===== src/rtl/cfg_stream_loader.sv =====
// Configuration stream loader: serialises a packed LSB-first word stream into
// NUM_CHAINS configuration chains, frame by frame, with a latch gap per frame.
module cfg_stream_loader #(
  parameter int NUM_CHAINS = 4,
  parameter int WORD_W     = 8,
  parameter int LEN_W      = 11,
  parameter int FRM_W      = 4,
  parameter int CH_W       = 2
) (
  input  logic                        clk,
  input  logic                        reset,
  input  logic                        start,
  input  logic                        abort,
  input  logic [NUM_CHAINS*LEN_W-1:0] frame_len,
  input  logic [NUM_CHAINS*FRM_W-1:0] frame_num,
  input  logic                        s_valid,
  input  logic [WORD_W-1:0]           s_data,
  output logic                        s_ready,
  output logic [NUM_CHAINS-1:0]       bit_out,
  output logic [NUM_CHAINS-1:0]       chain_en,
  output logic [NUM_CHAINS-1:0]       frame_latch,
  output logic                        prgm_b,
  output logic [CH_W-1:0]             cur_chain,
  output logic                        done,
  output logic                        error
);

  localparam int BC_W = $clog2(WORD_W + 1);

  typedef enum logic [2:0] {IDLE, SEEK, SHIFT, GAP, FINISH} state_t;

  state_t                  state_r, state_n;
  logic [LEN_W-1:0]        len_r [NUM_CHAINS];
  logic [LEN_W-1:0]        len_n [NUM_CHAINS];
  logic [FRM_W-1:0]        num_r [NUM_CHAINS];
  logic [FRM_W-1:0]        num_n [NUM_CHAINS];
  logic [CH_W:0]           seek_from_r, seek_from_n;
  logic [CH_W-1:0]         cur_chain_r, cur_chain_n;
  logic [WORD_W-1:0]       buf_r, buf_n;
  logic [BC_W-1:0]         buf_cnt_r, buf_cnt_n;
  logic [LEN_W-1:0]        bit_cnt_r, bit_cnt_n, bit_cnt_inc_s;
  logic [FRM_W-1:0]        frm_cnt_r, frm_cnt_n, frm_cnt_inc_s;
  logic                    s_ready_r, s_ready_n;
  logic [NUM_CHAINS-1:0]   bit_out_r, bit_out_n;
  logic [NUM_CHAINS-1:0]   chain_en_r, chain_en_n;
  logic [NUM_CHAINS-1:0]   frame_latch_r, frame_latch_n;
  logic                    prgm_b_r, prgm_b_n;
  logic                    done_r, done_n;
  logic                    error_r, error_n;
  logic                    bad_cfg_s;
  logic                    found_s;
  logic [CH_W-1:0]         found_idx_s;
  logic [LEN_W-1:0]        cur_len_s;
  logic [FRM_W-1:0]        cur_num_s;

  assign cur_len_s     = len_r[cur_chain_r];
  assign cur_num_s     = num_r[cur_chain_r];
  assign bit_cnt_inc_s = (bit_cnt_r == {LEN_W{1'b1}}) ? bit_cnt_r : bit_cnt_r + 1'b1;
  assign frm_cnt_inc_s = (frm_cnt_r == {FRM_W{1'b1}}) ? frm_cnt_r : frm_cnt_r + 1'b1;

  // Flag a configuration that asks for frames of zero length on any chain
  always_comb begin
    bad_cfg_s = 1'b0;
    for (int i = 0; i < NUM_CHAINS; i++) begin
      if ((frame_num[i*FRM_W +: FRM_W] != {FRM_W{1'b0}}) &&
          (frame_len[i*LEN_W +: LEN_W] == {LEN_W{1'b0}})) begin
        bad_cfg_s = 1'b1;
      end else begin
        bad_cfg_s = bad_cfg_s;
      end
    end
  end

  // Lowest chain at or above seek_from_r that has frames to load
  always_comb begin
    found_s     = 1'b0;
    found_idx_s = {CH_W{1'b0}};
    for (int i = NUM_CHAINS - 1; i >= 0; i--) begin
      if (((CH_W + 1)'(i) >= seek_from_r) && (num_r[i] != {FRM_W{1'b0}})) begin
        found_s     = 1'b1;
        found_idx_s = CH_W'(i);
      end else begin
        found_s     = found_s;
      end
    end
  end

  // Next-state and next-output logic
  always_comb begin
    state_n       = state_r;
    seek_from_n   = seek_from_r;
    cur_chain_n   = cur_chain_r;
    buf_n         = buf_r;
    buf_cnt_n     = buf_cnt_r;
    bit_cnt_n     = bit_cnt_r;
    frm_cnt_n     = frm_cnt_r;
    bit_out_n     = {NUM_CHAINS{1'b0}};
    chain_en_n    = {NUM_CHAINS{1'b0}};
    frame_latch_n = {NUM_CHAINS{1'b0}};
    prgm_b_n      = prgm_b_r;
    done_n        = done_r;
    error_n       = error_r;
    for (int i = 0; i < NUM_CHAINS; i++) begin
      len_n[i] = len_r[i];
      num_n[i] = num_r[i];
    end

    case (state_r)
      IDLE: begin
        if (start && !abort) begin
          for (int i = 0; i < NUM_CHAINS; i++) begin
            len_n[i] = frame_len[i*LEN_W +: LEN_W];
            num_n[i] = frame_num[i*FRM_W +: FRM_W];
          end
          done_n    = 1'b0;
          buf_cnt_n = {BC_W{1'b0}};
          if (bad_cfg_s) begin
            error_n  = 1'b1;
            prgm_b_n = 1'b1;
          end else begin
            error_n     = 1'b0;
            prgm_b_n    = 1'b0;
            seek_from_n = {(CH_W + 1){1'b0}};
            state_n     = SEEK;
          end
        end else begin
          state_n = IDLE;
        end
      end
      SEEK: begin
        if (found_s) begin
          cur_chain_n = found_idx_s;
          bit_cnt_n   = {LEN_W{1'b0}};
          frm_cnt_n   = {FRM_W{1'b0}};
          state_n     = SHIFT;
        end else begin
          done_n   = 1'b1;
          prgm_b_n = 1'b1;
          state_n  = FINISH;
        end
      end
      SHIFT: begin
        if (buf_cnt_r != {BC_W{1'b0}}) begin
          bit_out_n[cur_chain_r]  = buf_r[0];
          chain_en_n[cur_chain_r] = 1'b1;
          buf_n     = buf_r >> 1;
          buf_cnt_n = buf_cnt_r - 1'b1;
          bit_cnt_n = bit_cnt_inc_s;
          if (bit_cnt_inc_s == cur_len_s) begin
            state_n = GAP;
          end else begin
            state_n = SHIFT;
          end
        end else if (s_valid && s_ready_r) begin
          buf_n     = s_data;
          buf_cnt_n = BC_W'(WORD_W);
          bit_out_n = bit_out_r;
        end else begin
          bit_out_n = bit_out_r;
        end
      end
      GAP: begin
        frame_latch_n[cur_chain_r] = 1'b1;
        frm_cnt_n = frm_cnt_inc_s;
        bit_cnt_n = {LEN_W{1'b0}};
        if (frm_cnt_inc_s < cur_num_s) begin
          state_n = SHIFT;
        end else begin
          seek_from_n = {1'b0, cur_chain_r} + 1'b1;
          state_n     = SEEK;
        end
      end
      FINISH: begin
        buf_n     = {WORD_W{1'b0}};
        buf_cnt_n = {BC_W{1'b0}};
        state_n   = IDLE;
      end
      default: begin
        state_n = IDLE;
      end
    endcase

    // Abort overrides everything, including a simultaneous start
    if (abort && (state_r != IDLE)) begin
      state_n       = IDLE;
      prgm_b_n      = 1'b1;
      chain_en_n    = {NUM_CHAINS{1'b0}};
      frame_latch_n = {NUM_CHAINS{1'b0}};
      bit_out_n     = {NUM_CHAINS{1'b0}};
      buf_n         = {WORD_W{1'b0}};
      buf_cnt_n     = {BC_W{1'b0}};
      done_n        = 1'b0;
      error_n       = 1'b0;
    end else begin
      state_n = state_n;
    end

    s_ready_n = (state_n == SHIFT) && (buf_cnt_n == {BC_W{1'b0}});
  end

  // State and output registers
  always_ff @(posedge clk or negedge reset) begin
    if (!reset) begin
      state_r       <= IDLE;
      seek_from_r   <= {(CH_W + 1){1'b0}};
      cur_chain_r   <= {CH_W{1'b0}};
      buf_r         <= {WORD_W{1'b0}};
      buf_cnt_r     <= {BC_W{1'b0}};
      bit_cnt_r     <= {LEN_W{1'b0}};
      frm_cnt_r     <= {FRM_W{1'b0}};
      s_ready_r     <= 1'b0;
      bit_out_r     <= {NUM_CHAINS{1'b0}};
      chain_en_r    <= {NUM_CHAINS{1'b0}};
      frame_latch_r <= {NUM_CHAINS{1'b0}};
      prgm_b_r      <= 1'b1;
      done_r        <= 1'b0;
      error_r       <= 1'b0;
      for (int i = 0; i < NUM_CHAINS; i++) begin
        len_r[i] <= {LEN_W{1'b0}};
        num_r[i] <= {FRM_W{1'b0}};
      end
    end else begin
      state_r       <= state_n;
      seek_from_r   <= seek_from_n;
      cur_chain_r   <= cur_chain_n;
      buf_r         <= buf_n;
      buf_cnt_r     <= buf_cnt_n;
      bit_cnt_r     <= bit_cnt_n;
      frm_cnt_r     <= frm_cnt_n;
      s_ready_r     <= s_ready_n;
      bit_out_r     <= bit_out_n;
      chain_en_r    <= chain_en_n;
      frame_latch_r <= frame_latch_n;
      prgm_b_r      <= prgm_b_n;
      done_r        <= done_n;
      error_r       <= error_n;
      for (int i = 0; i < NUM_CHAINS; i++) begin
        len_r[i] <= len_n[i];
        num_r[i] <= num_n[i];
      end
    end
  end

  assign s_ready     = s_ready_r;
  assign bit_out     = bit_out_r;
  assign chain_en    = chain_en_r;
  assign frame_latch = frame_latch_r;
  assign prgm_b      = prgm_b_r;
  assign cur_chain   = cur_chain_r;
  assign done        = done_r;
  assign error       = error_r;

endmodule


===== config.mk =====
export PLATFORM = ihp-sg13g2
export DESIGN_NAME = cfg_stream_loader
export DESIGN_NICKNAME = d
export VERILOG_FILES = /design/src/rtl/cfg_stream_loader.sv
export SDC_FILE = /design/constraint.sdc
export NUM_CORES = 1
export LEC_CHECK = 0
export BUFFER_PORTS_ARGS = -buffer_cell sg13g2_buf_2
export CELL_PAD_IN_SITES_DETAIL_PLACEMENT = 0
export CELL_PAD_IN_SITES_GLOBAL_PLACEMENT = 1
export CORE_MARGIN = 20
export CORE_UTILIZATION = 46
export CTS_BUF_LIST = sg13g2_buf_4 sg13g2_buf_8
export DETAILED_ROUTE_END_ITERATION = 8
export GPL_TIMING_DRIVEN = 0
export HOLD_SLACK_MARGIN = 0.03
export PLACE_DENSITY = 0.8
export SKIP_CTS_REPAIR_TIMING = 1
export SYNTH_ARGS = -nofsm -noshare
export SYNTH_HDL_FRONTEND = slang
export SYNTH_SLANG_ARGS = --single-unit

===== constraint.sdc =====
create_clock -name clk -period 1.7 [get_ports clk]
set_input_delay 0.17 -clock clk [delete_from_list [all_inputs] [get_ports clk]]
set_output_delay 0.17 -clock clk [all_outputs]
set_load 0.05 [all_outputs]

==> results of run 1 <==
layout make-up:
type,count,area [sq um]
plain buffers,41,584.2
fillers,1180,9881
repair buffers,155,1403
flip-flops and latches,111,5441
multi-input cells,381,4770
inverters,16,87.09
clock buffers,17,401.0
clock inverters,1,5.443
worst max path at each step:
stage,endpoint,start
final,s_ready,cur_chain[1]
after floorplan,s_ready,cur_chain[1]
after detailed placement,s_ready,cur_chain[1]
after global placement,bit_cnt_r[8],reset
after global routing,s_ready,cur_chain[1]
after CTS,s_ready,cur_chain[1]
through the flow:
step / utilization (%) / worst slack [ns]
6_report: 56.23 / -0.04551
5_1_grt: 56.23 / -0.09535
4_1_cts: 54.67 / -0.5783
3_5_place_dp: 52.87 / -0.5682
3_3_place_gp: 51.58 / -0.05034
2_1_floorplan: - / 0.08963
report_power, final:
group          switching, W  total (W)  internal, W
Combinational       0.00105    0.00231      0.00125
Sequential         0.000211    0.00443      0.00422
Clock              0.000617    0.00135     0.000731
layout by cell type (no fill, tap or decap), types with 5 or more instances in the layout:
master	n
nor2_1	31
xnor2_1	9
nand2_1	24
nand3_1	19
nand2b_1	10
nand4_1	9
nor4_1	26
a21o_1	16
inv_1	17
mux2_1	65
nor2b_1	10
or2_1	5
and2_1	15
buf_1	63
buf_2	109
o21ai_1	26
buf_4	10
dfrbpq_1	109
mux4_1	15
a21oi_1	34
nor3_1	28
and4_1	7
buf_8	28
state kept, by name, summed over array words and instances, names as in the netlist, 8 cells and up:
register   cells
buf_r          8
num_r         16
bit_cnt_r     11
len_r         44
per-layer routing:
layer	wire length [um]	share of wire (%)	track usage (%)
Metal4	731	3.2	0.1804
Metal3	10130	44	13.19
Metal5	21	0.092	0
Metal2	11960	52	20.22
worst max-delay path, stage by stage, from the launching register on:
cell,delay [ns]
dfrbpq_2,0.21
buf_16,0.08
buf_16,0.06
buf_16,0.07
buf_2,0.08
mux4_1,0.29
nor2_1,0.11
mux2_1,0.13
a221oi_1,0.10
nor4_2,0.14
nand4_1,0.16
buf_2,0.12
and4_1,0.09
kinds of logic (layout without fill, tap and decap cells):
| group | Yosys count | after routing | share of synthesized area, % |
|---|---|---|---|
| AND/OR/NAND/NOR | 205 | 205 | 18.13 |
| flip-flops | 111 | 111 | 50.23 |
| AO/OA/AOI/OAI | 84 | 84 | 7.725 |
| multiplexers | 80 | 80 | 16.17 |
| buffers and inverters | 57 | 230 | 6.134 |
| XOR/XNOR | 12 | 12 | 1.609 |
==> results_dict.tcl, run 1 <==
set metrics [dict create \
    cts_tree "built" \
    initial_utilization_pct 47.96 \
    drc_errors 0 \
    fin_cells 722 \
    synth_area_leaders "dfrbpq_1, mux2_1, mux4_1, a21oi_1, nor4_1" \
    timing.setup.critical_path_class "reg -> reg" \
    die_area_sq_um 37410 \
    cts_buffers 17 \
    drv_cap 0 \
    htree_levels 4 \
    holdPathEnd "len_r[0]" \
    post_dp_cell_area_sq_um 11930 \
    worst_pin_slew_ns 0.3393 \
    slew-limit-headroom_pct 86.47 \
    die_w_um 193.4 \
    arrival_ns 1.86 \
    clock_sinks 111 \
    layout_setup_ws_ns -0.04551 \
    wl_mm 22.85 \
    first_iter_violations 221 \
    drt_first_pass_iters 4 \
    netlist_instances 549 \
    outcome "finished with violations" \
    ir_drop_mv 6.757 \
    grt_overflow_total 0 \
    min_period_over_period_pct 102.7 \
    grt_antenna_before_repair 0 \
    powerDensity_nw_per_um2 637.1 \
    areaGrowthSynthToFinish_pct 17.23 \
    hp-start "frame_len[33]" \
    core_area_sq_um 22570 \
    path_max_fanout 8 \
    hold_viol_final 0 \
    final_area_sq_um 12690 \
    synth_commonest_cells "dfrbpq_1, mux2_1, a21oi_1, nor2_1, nor3_1" \
    port_buffers 90 \
    power.total_w 0.008086 \
    ys_ff_latch 111 \
    ff2ff_path_depth 12 \
    tapCellCount 0 \
    drive_gt1_share_pct 22.85 \
    dp.cells 679 \
    fmax_ghz 0.5729 \
    final.setup_skew_ns 0.005264 \
    grt_max_degree 17 \
    dp_hpwl_mm 17.83 \
    setup_viol 2 \
    min_path_type "in -> reg" \
    nNetsFinal 796 \
    yosys_most_used_dff "dfrbpq_1" \
    postRouteAntennaNets 0 \
    rows 39 \
    yosysSeqAreaShare_pct 50.23 \
    insertedDiodeCount 0 \
    report.final.slew_viol_count 0 \
    vias 4762 \
    synthesis.nets 622 \
    regToRegSetupSlack_ns -0.05 \
    violations "fanout limit, setup timing" \
    syn_area_per_cell_sq_um 19.72 \
    die_h_um 193.4 \
    tns_ns -0.06443 \
    drv_fanout 1 \
    required_ns 1.82 \
    hold_depth 2 \
    yosysMostFrequentCell "dfrbpq_1" \
    worst_r2r_endpoint "s_ready" \
    ios 91 \
    cts_root_buffer "buf_8" \
    rr_startpoint "cur_chain[1]" \
    end_kind "flop" \
    grtUsageTotal_pct 8.203 \
    clk_pin_slew_ns 0.03 \
    timing.hold.ws_ns 0.1353 \
    clk_latency_ns 0.23 \
    routabilityCongestion 0.5495 \
    period_minus_slack_ns 1.746 \
    worstSetupStartpointType "flop" \
    synthDistinctLibCells 35 \
    vias_per_cell 6.596 \
    grt_pass1_wl_mm 34.77 \
    netlist.area_leader.share_pct 50.23 \
    synth_top_area_cell "dfrbpq_1" \
    grt_pass1_vias 5081 \
    wire_per_inst_um 31.65 \
    synth_warnings 1 \
    grt_setup_unrepaired "yes" \
    clk_path_buf_depth 2 \
    synth_area_sq_um 10830 \
    leakage_nw 707.3 \
]
No activity file was read; power rests on OpenSTA's default activity.
==> run 2, diff against run 1 <==
ABC_AREA = 1   (was not set)
PLACE_DENSITY = 0.82   (was 0.8)
==> run 2 against run 1 <==
Against the previous run: the run still ends with fanout limit, setup timing unresolved; total power grew 14%; via count down 3.4%; largest power group unchanged; area after synthesis decreased by 8.1%; fmax decreased by 7.4%; setup slack worse by 0.14 ns; sequential share of layout area increased by 3.6 points.
==> results_dict.tcl, run 2 <==
set metrics [dict create \
    clk_latency_ns 0.23 \
    rows 38 \
    port_buffers 89 \
    syn_area_per_cell_sq_um 16.94 \
    ff2ff_path_depth 17 \
    required_ns 1.82 \
    leakage_nw 654.5 \
    grt_setup_unrepaired "yes" \
    cts_buffers 17 \
    period_minus_slack_ns 1.884 \
    outcome "finished with violations" \
    reg_top3 "len_r x44, num_r x16, bit_cnt_r x11" \
    synth_commonest_cells "dfrbpq_1, nand2_1, inv_1, mux2_1, o21ai_1" \
    grtUsageTotal_pct 8.124 \
    clk_pin_slew_ns 0.03 \
    die_w_um 187.0 \
    drive_gt1_share_pct 18.99 \
    violations "fanout limit, setup timing" \
    wire_per_inst_um 27.89 \
    synthDistinctLibCells 29 \
    hp-start "frame_num[14]" \
    arrival_ns 2.00 \
    postRouteAntennaNets 0 \
    regToRegSetupSlack_ns -0.18 \
    grt_pass1_wl_mm 32.18 \
    nNetsFinal 827 \
    grt_max_degree 17 \
    ir_drop_mv 5.878 \
    vias_per_cell 6.112 \
    ys_ff_latch 111 \
    largest_reg_flops 44 \
    tns_ns -0.3429 \
    powerDensity_nw_per_um2 784.8 \
    final_common_cell "dfrbpq_1" \
    synth_area_sq_um 9947 \
    holdPathEnd "num_r[2]" \
    synth_area_leaders "dfrbpq_1, mux2_1, nand2_1, o21ai_1, inv_1" \
    drv_fanout 1 \
    dp_hpwl_mm 16.91 \
    report.final.slew_viol_count 0 \
    rr_startpoint "bit_cnt_r[1]" \
    fmax_ghz 0.5307 \
    wl_metal3_mm 9.759 \
    yosys_most_used_dff "dfrbpq_1" \
    yosysSeqAreaShare_pct 54.68 \
    clk_path_buf_depth 2 \
    initial_utilization_pct 47.14 \
    setup_viol 2 \
    end_kind "flop" \
    layout_setup_ws_ns -0.1843 \
    synthMuxAreaShare_pct 9.669 \
    hold_viol_final 0 \
    htree_levels 4 \
    synth_compound_area_share_pct 9.987 \
    drc_errors 0 \
    worst_pin_slew_ns 0.2664 \
    die_h_um 187.0 \
    first_iter_violations 276 \
    netlist_instances 587 \
    synthesis.nets 660 \
    grt_antenna_before_repair 0 \
    vias 4602 \
    routabilityCongestion 0.5374 \
    drt_first_pass_iters 5 \
    min_period_over_period_pct 110.8 \
    cts_root_buffer "buf_8" \
    timing.setup.critical_path_class "reg -> reg" \
    grt_overflow_total 0 \
    path_max_fanout 8 \
    worstSetupStartpointType "flop" \
    clock_sinks 111 \
    wl_mm 21.00 \
    drv_cap 0 \
    cts_tree "built" \
    final_cell_mix "dfrbpq_1, buf_2, nand2_1" \
    synth_comb_area_leader "simple AND/OR/NAND/NOR gates" \
    yosysMostFrequentCell "dfrbpq_1" \
    final.setup_skew_ns 0.005535 \
    slew-limit-headroom_pct 89.38 \
    wl_metal4_um 362 \
    top_register "len_r" \
    areaGrowthSynthToFinish_pct 17.66 \
    tapCellCount 0 \
    ios 91 \
    insertedDiodeCount 0 \
    min_path_type "in -> reg" \
    grt_pass1_vias 4803 \
    yosys.area_share.simple_pct 18.94 \
    hold_depth 3 \
    place_ws_ns -0.4431 \
    core_area_sq_um 21100 \
    synth_top_area_cell "dfrbpq_1" \
    synth_xor_area_share_pct 1.168 \
    netlist.area_leader.share_pct 54.68 \
    die_area_sq_um 34990 \
    synth_warnings 1 \
    drt-metal2-wl_mm 10.88 \
    worst_r2r_endpoint "s_ready" \
]
==> run 2: cell count changes after synthesis, sizes merged, moves of 10 or more <==
cell / delta
a21o: -14
a21oi: -13
nor4: -12
mux2: -12
and2: -10
mux4: -15
o21ai: +24
a22oi: +23
nor2: +16
inv: +47
nor3: -17
nand2: +69
buf: -19
==> run 2: through the flow <==
step	instance area [sq um]	std cells	hold WS, ns	utilization (%)	power (W)
global route	11700	753	0.1004	55.47	0.009662
CTS	11440	733	0.1070	54.24	0.009104
finish	11700	753	0.1276	55.47	0.009185
floorplan	9947	587	0.2670	-	0.006932
detailed placement	11040	715	0.2837	52.31	0.007757
global placement	10750	676	0.2821	50.97	0.007621
==> run 2: final cells by class <==
type	count	area (sq um)
Fill cell	1152	9395
Clock buffer	17	401.0
Buffer	22	210.5
Timing Repair Buffer	148	1292
Clock inverter	1	5.443
Sequential cell	111	5441
Multi-Input combinational cell	391	4006
Inverter	63	346.6
==> run 2: worst max-delay path by stage <==
stage | startpoint | to | slack (ns)
2_1_floorplan | bit_cnt_r[0] | state_r[0] | 0.12
3_3_place_gp | bit_cnt_r[0] | s_ready | -0.20
3_5_place_dp | bit_cnt_r[0] | s_ready | -0.44
4_1_cts | bit_cnt_r[0] | s_ready | -0.46
5_1_grt | bit_cnt_r[1] | s_ready | -0.31
6_report | bit_cnt_r[1] | s_ready | -0.18
==> run 2: kinds of logic (layout without fill, tap and decap cells) <==
family / Yosys count / count (layout)
AND/OR/NAND/NOR: 227 / 227
flip-flops: 111 / 111
AO/OA/AOI/OAI: 103 / 103
buffers and inverters: 85 / 251
multiplexers: 53 / 53
XOR/XNOR: 8 / 8
==> run 2: worst max-delay path, cell delays in order, from the launching register on <==
cell,delay (ns)
dfrbpq_2,0.20
nand2_2,0.07
nor3_2,0.18
nand4_1,0.14
buf_2,0.12
nor3_2,0.16
nand3_1,0.13
buf_4,0.11
buf_16,0.07
buf_16,0.07
nand2_2,0.03
nor2b_1,0.05
nor2_2,0.06
nand2_2,0.05
nor2_2,0.05
nand3_1,0.14
nand2_1,0.08
nor2_2,0.04
==> run 2: power by group <==
group	switching, W	internal (W)
registers	0.000390	0.00483
clock network	0.000609	0.000731
logic	0.00147	0.00115
==> run 2: routing by layer <==
layer / GRT usage, % / share of wire (%) / vias up
Metal1: - / - / 2412
Metal2: 19.62 / 52 / 2106
Metal3: 13.51 / 46 / 84
Metal4: 0 / 1.7 / 0
Metal5: 0 / 0 / -
